[config.mk]
export PLATFORM = ihp-sg13g2
export DESIGN_NAME = spi_request_arbiter
export DESIGN_NICKNAME = d
export VERILOG_FILES = /design/src/rtl/spi_request_arbiter.sv
export SDC_FILE = /design/constraint.sdc
export NUM_CORES = 1
export LEC_CHECK = 0
export BUFFER_PORTS_ARGS = -buffer_cell sg13g2_buf_1
export CAP_MARGIN = 0
export CORE_UTILIZATION = 55
export CTS_CLUSTER_DIAMETER = 50
export DETAILED_ROUTE_END_ITERATION = 8
export GPL_ROUTABILITY_DRIVEN = 1
export PLACE_DENSITY = 0.88
export SYNTH_ARGS = -nofsm -noshare
export SYNTH_HDL_FRONTEND = slang
export SYNTH_HIERARCHICAL = 1
export SYNTH_SLANG_ARGS = --single-unit
[constraint.sdc]
create_clock -name clk -period 1.8 [get_ports clk]
set_input_delay 0.27 -clock clk [delete_from_list [all_inputs] [get_ports clk]]
set_output_delay 0.27 -clock clk [all_outputs]
set_load 0.02 [all_outputs]
[src/rtl/spi_request_arbiter.sv]
// spi_request_arbiter
//   Shares one Avalon-MM spi_master among NUM_REQ requesters. A round-robin
//   arbiter picks one request. The FSM then writes the transmit word, writes
//   the slave select to start the transfer, waits XFER_CYCLES, reads the
//   received word and returns it with a one-cycle rsp_valid pulse.
//   Every output is registered.
//
// Ports
//   clk, reset_n             clock; asynchronous active-low reset
//   req[NUM_REQ]             level request per requester
//   req_slave[NUM_REQ*8]     slave index per requester (8 bits per lane)
//   req_wdata[NUM_REQ*32]    transmit word per requester (32 bits per lane)
//   gnt[NUM_REQ]             one-hot grant pulse
//   rsp_valid/id/rdata/err   completion pulse, winner index, read word,
//                            out-of-range slave flag
//   busy                     high whenever the FSM is not in IDLE
//   avm_*                    Avalon-MM master towards the spi_master
//                            (address 0 = slave select/start, 1 = data)

// Per-requester slave range check.
module spi_req_lane #(
  parameter int NUM_SLAVES = 1
) (
  input  logic [7:0] slave,
  output logic       bad
);
  assign bad = {24'd0, slave} >= 32'(NUM_SLAVES);
endmodule

module spi_request_arbiter #(
  parameter int NUM_REQ     = 4,
  parameter int NUM_SLAVES  = 1,
  parameter int XFER_CYCLES = 136
) (
  input  logic                       clk,
  input  logic                       reset_n,
  input  logic [NUM_REQ-1:0]         req,
  input  logic [NUM_REQ*8-1:0]       req_slave,
  input  logic [NUM_REQ*32-1:0]      req_wdata,
  output logic [NUM_REQ-1:0]         gnt,
  output logic                       rsp_valid,
  output logic [$clog2(NUM_REQ)-1:0] rsp_id,
  output logic [31:0]                rsp_rdata,
  output logic                       rsp_err,
  output logic                       busy,
  output logic [1:0]                 avm_address,
  output logic                       avm_read,
  output logic                       avm_write,
  output logic [31:0]                avm_writedata,
  input  logic [31:0]                avm_readdata
);
  localparam int IDW = $clog2(NUM_REQ);

  typedef enum logic [2:0] {
    IDLE, WR_DATA, WR_SS, WAIT, RD_DATA, CAPTURE
  } state_t;

  // Request captured at grant; in-flight work never looks at req_* again.
  typedef struct packed {
    logic [IDW-1:0] id;
    logic [7:0]     slave;
    logic [31:0]    wdata;
    logic           bad;
  } txn_t;

  logic [NUM_REQ-1:0][7:0]  slave_v;
  logic [NUM_REQ-1:0][31:0] wdata_v;
  logic [NUM_REQ-1:0]       bad_v;

  assign slave_v = req_slave;
  assign wdata_v = req_wdata;

  for (genvar i = 0; i < NUM_REQ; i++) begin : g_lane
    spi_req_lane #(.NUM_SLAVES(NUM_SLAVES)) u_lane (
      .slave (slave_v[i]),
      .bad   (bad_v[i])
    );
  end

  state_t         state;
  txn_t           cur;
  logic [IDW-1:0] last_winner;
  logic [15:0]    cnt;
  // CAPTURE spends one cycle letting the registered read data arrive.
  logic           cap_ph;

  // Round robin: the first set bit scanning upward from last_winner+1.
  // The loop runs from the far end down, so the nearest candidate is
  // assigned last and wins.
  logic [IDW-1:0] win;
  logic           any;
  always_comb begin
    int j;
    j   = 0;
    win = '0;
    any = 1'b0;
    for (int k = NUM_REQ; k >= 1; k--) begin
      j = (int'(last_winner) + k) % NUM_REQ;
      if (req[IDW'(j)]) begin
        win = IDW'(j);
        any = 1'b1;
      end
    end
  end

  always_ff @(posedge clk or negedge reset_n) begin
    if (!reset_n) begin
      state         <= IDLE;
      cur           <= '0;
      last_winner   <= IDW'(NUM_REQ - 1);
      cnt           <= '0;
      cap_ph        <= 1'b0;
      gnt           <= '0;
      rsp_valid     <= 1'b0;
      rsp_id        <= '0;
      rsp_rdata     <= '0;
      rsp_err       <= 1'b0;
      busy          <= 1'b0;
      avm_address   <= '0;
      avm_read      <= 1'b0;
      avm_write     <= 1'b0;
      avm_writedata <= '0;
    end else begin
      gnt       <= '0;
      rsp_valid <= 1'b0;
      case (state)
        IDLE: begin
          if (any) begin
            gnt         <= NUM_REQ'(1) << win;
            last_winner <= win;
            cur.id      <= win;
            cur.slave   <= slave_v[win];
            cur.wdata   <= wdata_v[win];
            cur.bad     <= bad_v[win];
            busy        <= 1'b1;
            // An out-of-range slave skips the bus and answers immediately.
            state       <= bad_v[win] ? CAPTURE : WR_DATA;
          end
        end
        WR_DATA: begin
          avm_write     <= 1'b1;
          avm_address   <= 2'd1;
          avm_writedata <= cur.wdata;
          state         <= WR_SS;
        end
        WR_SS: begin
          avm_write     <= 1'b1;
          avm_address   <= 2'd0;
          avm_writedata <= {24'd0, cur.slave};
          cnt           <= 16'(XFER_CYCLES - 1);
          state         <= WAIT;
        end
        WAIT: begin
          // One edge per count value: XFER_CYCLES strobe-free cycles
          // before the read strobe is driven.
          avm_write     <= 1'b0;
          avm_writedata <= '0;
          if (cnt == '0) state <= RD_DATA;
          else           cnt   <= cnt - 16'd1;
        end
        RD_DATA: begin
          avm_read    <= 1'b1;
          avm_address <= 2'd1;
          state       <= CAPTURE;
        end
        CAPTURE: begin
          if (cur.bad) begin
            rsp_valid <= 1'b1;
            rsp_err   <= 1'b1;
            rsp_rdata <= '0;
            rsp_id    <= cur.id;
            busy      <= 1'b0;
            state     <= IDLE;
          end else if (!cap_ph) begin
            // The read strobe is on the bus this cycle; data follows next.
            avm_read    <= 1'b0;
            avm_address <= 2'd0;
            cap_ph      <= 1'b1;
          end else begin
            cap_ph    <= 1'b0;
            rsp_valid <= 1'b1;
            rsp_err   <= 1'b0;
            rsp_rdata <= avm_readdata;
            rsp_id    <= cur.id;
            busy      <= 1'b0;
            state     <= IDLE;
          end
        end
        default: state <= IDLE;
      endcase
    end
  end
endmodule

### After elaboration in Yosys (flattened, before gate mapping)

Cells that the tools add are included.

* logic and storage cells: 121
* bits in registers: 142
* bits of input ports: 198

* reduce and logical (&&, ||, !) cells: 19
* shifts and indexed selects: 1
* equality and inequality tests: 11
* bitwise operators: 1
* order comparisons: 9
* add/subtract/negate cells: 5
* mux-type cells: 57

Operator list (count)
* $mux W32: 3
* $pmux W32 S3: 1
* $bmux W32 S2: 1
* $ge A8 B1 Y1 const B: 4
* $pmux W16 S2: 1
* $mux W1: 23
* $pmux W3 S6: 1
* $bmux W8 S2: 1
* $logic_not A16 Y1: 1
* $lt A2 B4 Y1 const B: 4
* $mux W16: 1
* $mux W2: 8
* $sub A16 B1 Y16 const B: 1
* $mux W3: 5
* $reduce_and A3 Y1: 4
* $bmux W1 S2: 5
* $ne A2 B2 Y1 const B: 5
* $reduce_bool A2 Y1: 5
* $mux W4: 2
* $mux W8: 1
* $reduce_and A2 Y1: 4
* $eq A3 B2 Y1 const B: 2
* $eq A3 B3 Y1 const B: 2
* $pmux W1 S2: 3
* other kinds (11): 15

### Logic depth before layout (Yosys ltp)

Gate-level depths: netlist of run 1.

* depth after elaboration: 13
* mapped depth: 9
* gate-level depth less buffers: 6

### By module

The synthesis of run 1 kept the hierarchy.

By module, submodules not included
* spi_request_arbiter: times used 1, seq. area each 6907.4 sq um, area an instance 12431.6 sq um, cells an instance 562
* spi_req_lane: times used 4, seq. area each 0.0 sq um, area an instance 50.8 sq um, cells an instance 3

### Least setup slack after synthesis of run 1

No wires, ideal clock.

* path type: input port to flip-flop
* start point: input port req[0]
* end point: register cur[10] (netlist bit)
* path buffers: 3
* setup time: 0.122 ns
* slack: 0.552 ns
* data arrival time: 1.126 ns
* stages on the path: 8
* cells stage by stage: nand2b_1 > a21o_1 > nand3_1 > buf_1 > buf_8 > buf_8 > mux4_1 > mux2_1

* cells in the longest elaborated chain, start to end: 9
* elaborated cells between the ends (all ways): 23
* those cells by class: mux: 22; reduce/logical: 1

RTL lines
* start: declaration: line 37 `input logic [NUM_REQ-1:0] req,`
* $bmux W1 S2: line 99 `if (req[IDW'(j)]) begin`
* $mux W1 (implied by the code) (2 in series): line 99
* $mux W2 (4 in series): line 99
* $bmux W32 S2: line 133 `cur.wdata <= wdata_v[win];`
* $mux W32 (implied by the code): line 133
* end: declaration: line 81 `txn_t cur;`

Several ways; a longest one is shown, not always the timed one. The select of a mux whose other input is x is not followed.
A chain may end at the register's enable or synchronous reset.

### Final worst setup path of run 1

* start point: register state[1]
* end point: register cur[32] (netlist bit)

* cells in the longest elaborated chain, start to end: 2

RTL lines
* start: declaration: line 80 `state_t state;`
* start signal: assignment: line 137 `state <= bad_v[win] ? CAPTURE : WR_DATA;`
* $logic_not A3 Y1: line 126 `case (state)`
* $reduce_and A2 Y1 (no line)

No other way between the ends.

==> metrics, run 1 <==
GRT busiest layer Metal2; Clock Path Buffers 3; Post-CTS Setup Bufs 0; Well Taps 0; Leakage 506.0 nW; Final Critical Period 1.494 ns; Metal2 Use GR 30.34%; Yosys Warn Count 7; Metal4 Use GR 0.06437%; data arrival time of the critical path 1.74 ns; TNS Setup 0 ns; CP Class flip-flop to flip-flop; WP data required 2.04 ns; initial DRC count 362; Post-DRT Antenna Nets 0; die area 34810 um2; DRC Markers 0; area of the multi-input gates 4766 um2; Seq/Total Area, Yosys 54.67%; worst-path maximum fanout 7; die width 186.6 um; synthesis-stage register bit count 141; Area Growth Syn to Fin 29.07%; max-fanout violation count 1; hold depth 3; Synthesized Nets 772; post-synth top area share 54.67%; drt wl/cell 31.82 um; total number of vias 6014; crit path launch type flip-flop; fin crit share 82.97%; RSZ-0062 raised after global routing false; pwr dens 515.6 nW/um2; failing checks max-fanout violations; Main synth FF type dfrbpq_1; register area 6907 um2; final core occ 73.18%; max-slew violations 0; Max-Cap Viols 0; Setup WS pre-CTS 0.2421 ns; ANT cells 0; core footprint 22290 um2; Detailed Place HPWL 23410 um; vias in the first global route 6274; dominant cell type by area after synthesis dfrbpq_1; Area contributors post-synth dfrbpq_1, mux4_1, mux2_1; grt total ovfl 0; Slew headroom 85.81%; CTS Root Cell buf_8; outcome finished, violations left; num rows 39; WL final 30160 um; Syn Std Cell Area 12640 um2; R2R cell count 5; post-synth cell types 33; share of layout cells above drive strength 1 8.861%; Setup Viol. Count Final 0; clk_skew 0.005956 ns; CTS clk-pin slew, worst paths 0.03 ns; num ports 275; Hold WS 0.08468 ns; fin nets 1135; vias per cell 6.344; Hold Fails Final Rpt 0; hold crit path type primary input to flip-flop; Initial Util 56.70%; CTS Hold Bufs 0; worst slew pin tran 0.3559 ns; Resize count post-CTS 0; DR pass1 iterations 4; worst skew pair latency 0.36 ns; Filler cells 895; first-pass GRT wire length 45560 um; H-tree depth 5; CTS tree done; CTS buffer count 49; Post-Synthesis Cells 574; GRT Total Usage 11.40%; f_max 0.6696 GHz; kind of end point of the critical path flip-flop; largest net degree at the start of global routing 17; total power 0.008410 W; Metal3 GRT Util 16.64%; Final Wtd Congestion 0.6187; initial antenna violation count 0; worst setup margin 0.3065 ns; Avg Cell Area, Syn 22.02 um2; port bufs 273; TritonCTS Sinks 141; peak supply drop 0.003642 V; Die Y 186.6 um
## cell usage in the layout (no fill, tap or decap), types with 5 or more instances in the layout
master / Yosys / final
nor3_2: 6 / 6
nor3_1: 8 / 8
a21o_1: 6 / 6
nor4_2: 8 / 8
and2_1: 5 / 5
nor2_1: 20 / 20
buf_1: 11 / 339
a22oi_1: 66 / 66
buf_8: 12 / 36
a21oi_1: 11 / 11
o21ai_1: 40 / 40
dfrbpq_1: 141 / 141
buf_2: 16 / 10
buf_16: 0 / 16
nand2b_1: 11 / 11
mux2_1: 45 / 45
nand2_1: 21 / 21
inv_1: 69 / 82
mux4_1: 41 / 41
nor2b_1: 6 / 6
## metrics by stage
step                      cell area [um2]  std cells
after floorplan                     12640        574
after global placement              14740        886
after detailed placement            14740        886
after CTS                           16310        948
after global routing                16310        948
final                               16310        948
## final cells by class
class                      instances  area share [%]
sequential                       141           42.35
multi-input combinational        319           29.22
timing repair buffer             356           16.43
clock buffer                      49           9.221
inverter                          69           2.303
clock inverter                    13          0.4338
tie                                1         0.04449
## cells in the mapped netlist, types with 2 or more instances
| master | number |
|---|---|
| nor2_1 | 20 |
| nor3_2 | 6 |
| mux4_1 | 41 |
| nand3_1 | 4 |
| and3_1 | 2 |
| buf_8 | 12 |
| nand2_1 | 21 |
| o21ai_1 | 40 |
| mux2_1 | 45 |
| nor4_2 | 8 |
| nand2b_1 | 11 |
| a21oi_1 | 11 |
| a22oi_1 | 66 |
| or2_1 | 4 |
| nor4_1 | 3 |
| a21o_1 | 6 |
| dfrbpq_1 | 141 |
| buf_2 | 16 |
| buf_4 | 5 |
| buf_1 | 11 |
| a221oi_1 | 2 |
| inv_1 | 69 |
| nor2b_1 | 6 |
| and2_1 | 5 |
| nand4_1 | 4 |
| nor3_1 | 8 |
## final timing paths
kind | from | endpoint | slack, ns
max in group asynchronous | reset_n | avm_writedata[3]$_DFFE_PN0P_ | 0.97
setup / recovery | state[1]$_DFFE_PN0P_ | cur[32]$_DFFE_PN0P_ | 0.31
hold reg to reg | cnt[15]$_DFFE_PN0P_ | cnt[15]$_DFFE_PN0P_ | 0.29
setup reg to reg | state[1]$_DFFE_PN0P_ | cur[32]$_DFFE_PN0P_ | 0.31
min in group asynchronous | reset_n | cur[23]$_DFFE_PN0P_ | 0.28
hold / removal | avm_readdata[6] | rsp_rdata[6]$_DFFE_PN0P_ | 0.08
## where the power goes
part           internal (W)  switching, W
clock               0.00265       0.00114
combinational      0.000226      0.000166
sequential          0.00422             0
## state kept, by name, summed over array words and instances, names as in the netlist, 2 cells and up
signal and flops:
state 3, rsp_rdata 32, last_winner 2, gnt 4, avm_writedata 32, cnt 16
rsp_id 2, cur 43
## cells by family after synthesis
logic type	after synthesis	synth area share, %
AOI/OAI and AO/OA	127	10.39
xor gates and xnor gates	1	0.1149
buffers and inverters	113	7.568
DFF	141	54.67
muxes	86	18.83
other	1	0.05744
and+or+nand+nor	105	8.372
## per-layer routing
layer | part of all wire, % | vias to the layer above | wire (um)
Metal3 | 41 | 168 | 12440
Metal4 | 3.5 | 0 | 1057
Metal1 | - | 2975 | -
Metal5 | 0 | - | 0
Metal2 | 55 | 2871 | 16670
## critical path: stages (launching register included)
cell and delay, ns:
dfrbpq_1 0.23, nor3_1 0.22, nor2b_1 0.31, buf_4 0.20
buf_1 0.20, mux2_1 0.21
Note: power is estimated with default switching activity, not from simulation.
==> run 2, diff against run 1 <==
--- a/config.mk
+++ b/config.mk
@@ -5,13 +5,14 @@
 export SDC_FILE = /design/constraint.sdc
 export NUM_CORES = 1
 export LEC_CHECK = 0
+export ABC_AREA = 1
 export BUFFER_PORTS_ARGS = -buffer_cell sg13g2_buf_1
 export CAP_MARGIN = 0
-export CORE_UTILIZATION = 55
+export CORE_UTILIZATION = 51
 export CTS_CLUSTER_DIAMETER = 50
 export DETAILED_ROUTE_END_ITERATION = 8
 export GPL_ROUTABILITY_DRIVEN = 1
-export PLACE_DENSITY = 0.88
+export PLACE_DENSITY = 0.82
 export SYNTH_ARGS = -nofsm -noshare
 export SYNTH_HDL_FRONTEND = slang
 export SYNTH_HIERARCHICAL = 1
==> constraint.sdc (replaced) <==
create_clock -name clk -period 1.4 [get_ports clk]
set_input_delay 0.21 -clock clk [delete_from_list [all_inputs] [get_ports clk]]
set_output_delay 0.21 -clock clk [all_outputs]
set_load 0.02 [all_outputs]
==> metrics, run 2 <==
failing checks max-fanout violations, negative setup slack (was max-fanout violations); TritonCTS Sinks 141 (unchanged); Initial Util 52.37% (was 56.70%); most frequent cell after synthesis dfrbpq_1 (unchanged); cell at the slowest stage of the critical path dfrbpq_2 (was nor2b_1); Final Wtd Congestion 0.6349 (was 0.6187); sw power 0.007759 W (was 0.001310 W); total number of vias 7510 (was 6014); vias per cell 5.853 (was 6.344); synthesis-stage register bit count 141 (unchanged); Max-Cap Viols 0 (unchanged); core footprint 24550 um2 (was 22290 um2); fin nets 1469 (was 1135); WP data required 1.64 ns (was 2.04 ns); worst min-delay path endpoint rsp_rdata[25]$_DFFE_PN0P_ (was rsp_rdata[6]$_DFFE_PN0P_); worst setup margin -0.2285 ns (was 0.3065 ns); dpl cells 1194 (was 886); Worst path depth 14 (was 5); share of layout cells above drive strength 1 18.47% (was 8.861%); Syn Std Cell Area 12860 um2 (was 12640 um2); Critical path buffers and inverters 4 (was 2); Area contributors post-synth dfrbpq_1, nand2_1, o21ai_1 (was dfrbpq_1, mux4_1, mux2_1); Seq/Total Area, Yosys 53.74% (was 54.67%); Well Taps 0 (unchanged); drt wl/cell 27.24 um (was 31.82 um); Most flops, register cur (unchanged); Hold Startpoint avm_readdata[25] (was avm_readdata[6]); Main synth FF type dfrbpq_1 (unchanged); worst skew pair latency 0.37 ns (was 0.36 ns); CP max stage delay 0.22 ns (was 0.31 ns); Clock Power Share 19.9% (was 45.1%); Final Critical Period 1.629 ns (was 1.494 ns); die width 193.8 um (was 186.6 um); cell internal pwr 0.01677 W (was 0.007100 W); DR pass1 iterations 5 (was 4); max-fanout violation count 1 (unchanged); peak supply drop 0.01666 V (was 0.003642 V); top cells by count, synth dfrbpq_1, nand2_1, inv_1, o21ai_1, a22oi_1 (was dfrbpq_1, inv_1, a22oi_1, mux2_1, mux4_1); hold depth 3 (unchanged); crit-path most repeated cell nand2_2; largest net degree at the start of global routing 17 (unchanged); Yosys Warn Count 7 (unchanged); dominant cell type by area after synthesis dfrbpq_1 (unchanged); worst-path maximum fanout 8 (was 7); H-tree depth 5 (unchanged); Metal4 Wirelength 1820 um (was 1057 um); grt total ovfl 0 (unchanged); data arrival time of the critical path 1.87 ns (was 1.74 ns); Leakage 546.3 nW (was 506.0 nW); initial DRC count 471 (was 362); max-slew violations 0 (unchanged); pwr dens 1321 nW/um2 (was 515.6 nW/um2); worst reg-to-reg setup slack -0.23 ns (was 0.31 ns); Seq pwr share 34.5% (was 50.2%); Hold Fails Final Rpt 0 (unchanged); Post-Synthesis Cells 830 (was 574); hold crit path type primary input to flip-flop (unchanged); CTS clk-pin slew, worst paths 0.03 ns (about the same); DRC Markers 0 (unchanged); kind of end point of the critical path flip-flop (unchanged); Gate power share 45.6% (was 4.7%); max reg flops 43 (unchanged); initial antenna violation count 0 (unchanged); worst reg2reg endpoint cur[10]$_DFFE_PN0P_ (was cur[32]$_DFFE_PN0P_); Slew headroom 84.45% (was 85.81%); Avg Cell Area, Syn 15.49 um2 (was 22.02 um2); switching share of power 31.63% (was 15.57%); RSZ-0062 raised after global routing true (was false); CTS tree done (unchanged); ANT cells 0 (unchanged); GRT Total Usage 12.25% (was 11.40%); vias in the first global route 7544 (was 6274); Area Growth Syn to Fin 44.44% (was 29.07%); Filler cells 995 (was 895); post-synth cell types 29 (was 33); Post-DRT Antenna Nets 0 (unchanged); die area 37550 um2 (was 34810 um2); fin crit share 116.3% (was 82.97%); num ports 275 (unchanged); Synthesized Nets 1028 (was 772); CP Class flip-flop to flip-flop (unchanged); Detailed Place HPWL 26650 um (was 23410 um); CP delay by family, top simple AND/OR/NAND/NOR gates (unchanged); clk_skew 0.008602 ns (was 0.005956 ns); cell chain of the critical path xnor2_1 -> buf_1 -> and2_2 -> nor2_2 -> nand2_2 -> nand2_2 -> nand2_2 -> buf_1 -> nand2_2 -> inv_4 -> buf_8 -> a22oi_1 -> a21o_1 -> o21ai_1 (was nor3_1 -> nor2b_1 -> buf_4 -> buf_1 -> mux2_1); CTS Root Cell buf_8 (unchanged); port bufs 273 (unchanged); Reg2Reg Launch Point last_winner[0]$_DFFE_PN1P_ (was state[1]$_DFFE_PN0P_); Setup Viol. Count Final 60 (was 0); biggest regs cur (43), avm_writedata (32), rsp_rdata (32) (unchanged); post-synth top area share 53.74% (was 54.67%); most frequent cells in the layout buf_1, dfrbpq_1, nand2_1 (was buf_1, dfrbpq_1, inv_1); Max Used Layer Metal5 (was Metal4); first-pass GRT wire length 52290 um (was 45560 um); Clock Path Buffers 3 (unchanged); Metal2 Routed Length 17480 um (was 16670 um); Non-Filler Instances 1283 (was 948); worst slew pin tran 0.3898 ns (was 0.3559 ns); num rows 41 (was 39); outcome finished, violations left (unchanged); routed wl Metal3 15630 um (was 12440 um); Die Y 193.8 um (was 186.6 um); f_max 0.6140 GHz (was 0.6696 GHz); commonest non-fill, non-tap cell in the layout buf_1 (unchanged); R2R cell count 14 (was 5); crit path launch type flip-flop (unchanged); Setup WS pre-CTS -0.2423 ns (was 0.2421 ns); CTS buffer count 49 (unchanged); WL final 34950 um (was 30160 um)
-- run 2: cell types whose count changed after synthesis, sizes merged, moves of 11 or more --
cell and delta:
a21oi +32, inv +59, o21ai +39, nand2 +122
mux2 -43, nor2 +19, a221oi +25, nand3 +19
mux4 -41, nor2b +26, nor4 -11
-- run 2: repair_timing --
action                     in CTS  in global routing
hold buffers                    5                  4
setup buffers                  18                  6
setup endpoints to repair      61                 99
hold endpoints to repair        5                  4
pin swaps                      37                 39
gates resized for setup        64                 56
-- run 2: per-stage QoR --
| step | area [um2] | hold slack (ns) | power, W | util [%] | setup TNS, ns |
|---|---|---|---|---|---|
| after floorplan | 12910 | 0.2584 | 0.01320 | - | -5.071 |
| after global placement | 15960 | 0.2759 | 0.01685 | 65.03 | -5.778 |
| after detailed placement | 15960 | 0.2795 | 0.01706 | 65.03 | -8.850 |
| after CTS | 18160 | 0.0001597 | 0.02345 | 73.98 | -6.734 |
| after global routing | 18570 | 0.0003414 | 0.02575 | 75.65 | -17.26 |
| final | 18570 | 0.02322 | 0.02453 | 75.65 | -8.832 |
-- run 2: worst max path at each step --
stage,slack (ns),startpoint,to
after global routing,-0.36,cnt[1]$_DFFE_PN0P_,cnt[7]$_DFFE_PN0P_
after floorplan,-0.31,cnt[1]$_DFFE_PN0P_,cnt[10]$_DFFE_PN0P_
after global placement,-0.15,last_winner[0]$_DFFE_PN1P_,cur[32]$_DFFE_PN0P_
after detailed placement,-0.24,last_winner[0]$_DFFE_PN1P_,cur[20]$_DFFE_PN0P_
final,-0.23,last_winner[0]$_DFFE_PN1P_,cur[10]$_DFFE_PN0P_
after CTS,-0.17,last_winner[0]$_DFFE_PN1P_,cur[20]$_DFFE_PN0P_
-- run 2: cell families (layout without fill, tap and decap cells) --
| logic type | after synthesis | count (layout) | synth area share [%] |
|---|---|---|---|
| and+or+nand+nor | 277 | 277 | 17.80 |
| AOI/OAI and AO/OA | 223 | 223 | 18.06 |
| buffers and inverters | 177 | 630 | 9.048 |
| DFF | 141 | 141 | 53.74 |
| xor gates and xnor gates | 9 | 9 | 1.016 |
| muxes | 2 | 2 | 0.2823 |
| other | 1 | 1 | 0.05646 |
-- run 2: routing by layer --
layer	up-vias	GRT usage, %
Metal1	3779	-
Metal2	3433	30.41
Metal3	294	19.17
Metal4	4	0.6047
Metal5	-	0
-- run 2: power by group through the flow --
stage / Combinational, W / Clock (W) / Sequential [W]
global placement: 0.00840 / 0 / 0.00845
CTS: 0.0101 / 0.00491 / 0.00846
detailed placement: 0.00857 / 0 / 0.00849
finish: 0.0112 / 0.00488 / 0.00847
global route: 0.0120 / 0.00512 / 0.00859
floorplan: 0.00442 / 0 / 0.00878
-- run 2: worst min-delay path, cell delays in order --
cell     delay, ns
buf_1         0.05
inv_1         0.03
o21ai_1       0.06
-- run 2: cell type report --
cell class | instances | area (um2) | area share, %
multi-input combinational | 511 | 5024 | 27.05
clock inverter | 13 | 70.76 | 0.3810
inverter | 128 | 772.9 | 4.162
timing repair buffer | 439 | 4269 | 22.99
tie | 1 | 7.258 | 0.03908
clock buffer | 50 | 1511 | 8.139
sequential | 141 | 6915 | 37.23
==> run 3, diff against run 2 <==
--- a/config.mk
+++ b/config.mk
@@ -6,13 +6,13 @@
 export NUM_CORES = 1
 export LEC_CHECK = 0
 export ABC_AREA = 1
-export BUFFER_PORTS_ARGS = -buffer_cell sg13g2_buf_1
 export CAP_MARGIN = 0
-export CORE_UTILIZATION = 51
+export CORE_UTILIZATION = 55
 export CTS_CLUSTER_DIAMETER = 50
 export DETAILED_ROUTE_END_ITERATION = 8
+export DONT_BUFFER_PORTS = 1
 export GPL_ROUTABILITY_DRIVEN = 1
-export PLACE_DENSITY = 0.82
+export PLACE_DENSITY = 0.74
 export SYNTH_ARGS = -nofsm -noshare
 export SYNTH_HDL_FRONTEND = slang
 export SYNTH_HIERARCHICAL = 1
==> metrics, run 3 (synthesis gave the netlist of run 2 again) <==
core footprint 23010 um2 (was 24550 um2); die area 35300 um2 (was 37550 um2); vias per cell 6.646 (was 5.853); data arrival time of the critical path 1.85 ns (was 1.87 ns); H-tree depth 5 (unchanged); fin nets 1246 (was 1469); Max-Cap Viols 0 (unchanged); max-slew violations 0 (unchanged); Hold WS -0.02685 ns (was 0.02322 ns); outcome finished, violations left (unchanged); Detailed Place HPWL 23980 um (was 26650 um); Reg2Reg Launch Point last_winner[0]$_DFFE_PN1P_ (unchanged); commonest non-fill, non-tap cell in the layout dfrbpq_1 (was buf_1); CTS buffer count 49 (unchanged); initial DRC count 603 (was 471); Area Growth Syn to Fin 36.68% (was 44.44%); largest net degree at the start of global routing 136 (was 17); clk_skew 0.006881 ns (was 0.008602 ns); Post-DRT Antenna Nets 0 (unchanged); port bufs 0 (was 273); DRC Markers 0 (unchanged); max-fanout violation count 1 (unchanged); max reg flops 43 (unchanged); num rows 40 (was 41); Die Y 187.9 um (was 193.8 um); WP data required 1.62 ns (was 1.64 ns); share of layout cells above drive strength 1 22.00% (was 18.47%); worst skew pair latency 0.37 ns (about the same); DP Area 13650 um2 (was 15960 um2); Filler cells 865 (was 995); fin area 17570 um2 (was 18570 um2); crit path launch type flip-flop (unchanged); Final Critical Period 1.626 ns (was 1.629 ns); first-pass GRT wire length 52230 um (was 52290 um); Non-Filler Instances 1059 (was 1283); worst setup margin -0.2258 ns (was -0.2285 ns); Hold Fails Final Rpt 12 (was 0); Slew headroom 86.31% (was 84.45%); Well Taps 0 (unchanged); total number of vias 7038 (was 7510); die width 187.9 um (was 193.8 um); CTS clk-pin slew, worst paths 0.03 ns (about the same); Final Wtd Congestion 0.6446 (was 0.6349); f_max 0.6151 GHz (was 0.6140 GHz); grt total ovfl 0 (unchanged); Most flops, register cur (unchanged); CTS tree done (unchanged); Clock Path Buffers 3 (unchanged); dpl cells 904 (was 1194); GRT Total Usage 12.94% (was 12.25%); Critical path origin last_winner[0]$_DFFE_PN1P_ (unchanged); num ports 275 (unchanged); RSZ-0062 raised after global routing true (unchanged); most frequent cells in the layout dfrbpq_1, nand2_1, inv_1 (was buf_1, dfrbpq_1, nand2_1); ANT cells 0 (unchanged); CTS Root Cell buf_8 (unchanged); vias in the first global route 7016 (was 7544); fin crit share 116.1% (was 116.3%); Setup Viol. Count Final 60 (unchanged); WL final 35450 um (was 34950 um); TritonCTS Sinks 141 (unchanged); failing checks negative hold slack, max-fanout violations, negative setup slack (was max-fanout violations, negative setup slack); Initial Util 55.88% (was 52.37%); hold crit path type primary input to asynchronous set/reset pin (was primary input to flip-flop); CP Class flip-flop to flip-flop (unchanged); biggest regs cur (43), avm_writedata (32), rsp_rdata (32) (unchanged); DR pass1 iterations 4 (was 5); kind of end point of the critical path flip-flop (unchanged); initial antenna violation count 0 (unchanged); drt wl/cell 33.47 um (was 27.24 um); worst slew pin tran 0.3431 ns (was 0.3898 ns); worst-path maximum fanout 8 (unchanged)
[run 3: final timing paths]
check	end	slack [ns]	depth (start not counted)
setup / recovery	cur[28]$_DFFE_PN0P_	-0.23	13
hold / removal	avm_writedata[2]$_DFFE_PN0P_	-0.03	0
setup reg to reg	cur[28]$_DFFE_PN0P_	-0.23	13
hold reg to reg	cnt[15]$_DFFE_PN0P_	0.28	2
max in group asynchronous	avm_writedata[3]$_DFFE_PN0P_	0.89	1
min in group clk	cur[16]$_DFFE_PN0P_	0.01	2
[run 3: per-stage QoR]
step	TNS (ns)	utilization, %	worst slack [ns]	hold slack (ns)
2_1_floorplan	-5.071	-	-0.3116	0.2584
3_3_place_gp	-5.074	59.32	-0.1386	0.2725
3_5_place_dp	-12.11	59.32	-0.2900	0.2766
4_1_cts	-5.413	73.93	-0.1714	0.0004440
5_1_grt	-16.23	76.38	-0.3854	0.006122
6_report	-10.13	76.38	-0.2258	-0.02685
[run 3: what timing repair did]
item / 4_1_cts / 5_1_grt
setup buffers: 22 / 16
hold endpoints to repair: 62 / 3
hold buffers: 59 / 2
resized for setup: 93 / 66
pin swaps: 39 / 43
endpoints found under the setup margin: 61 / 92
[run 3: critical path: stages, from the launching register on]
cell      delay (ns)
dfrbpq_2        0.20
buf_8           0.09
xnor2_1         0.15
and2_2          0.15
nor2_2          0.10
nand2_2         0.09
nand2_2         0.04
nand2_2         0.08
nand2_2         0.06
inv_4           0.05
buf_16          0.09
buf_16          0.07
a221oi_1        0.19
a22oi_1         0.12
[run 3: final cells by class]
class,instances,area (um2),share of cell area (%)
inverters,128,792.9,4.512
repair buffers,216,3233,18.40
clock inverters,13,70.76,0.4027
flip-flops and latches,141,6913,39.34
tie cells,1,7.258,0.04130
multi-input cells,511,5051,28.75
clock buffers,49,1504,8.560
[run 3: per-layer routing]
| metal | vias to the layer above | track usage, % | share of wire (%) | wire length, um |
|---|---|---|---|---|
| Metal1 | 3340 | - | - | - |
| Metal2 | 3305 | 34.25 | 51 | 18030 |
| Metal3 | 385 | 18.63 | 41 | 14690 |
| Metal4 | 8 | 0.7792 | 7.6 | 2677 |
| Metal5 | - | 0 | 0.14 | 49 |
Power of run 3 is left out: the tool's default activity adds up to more than one toggle a clock period on the data nets, which glitch-free logic cannot reach.
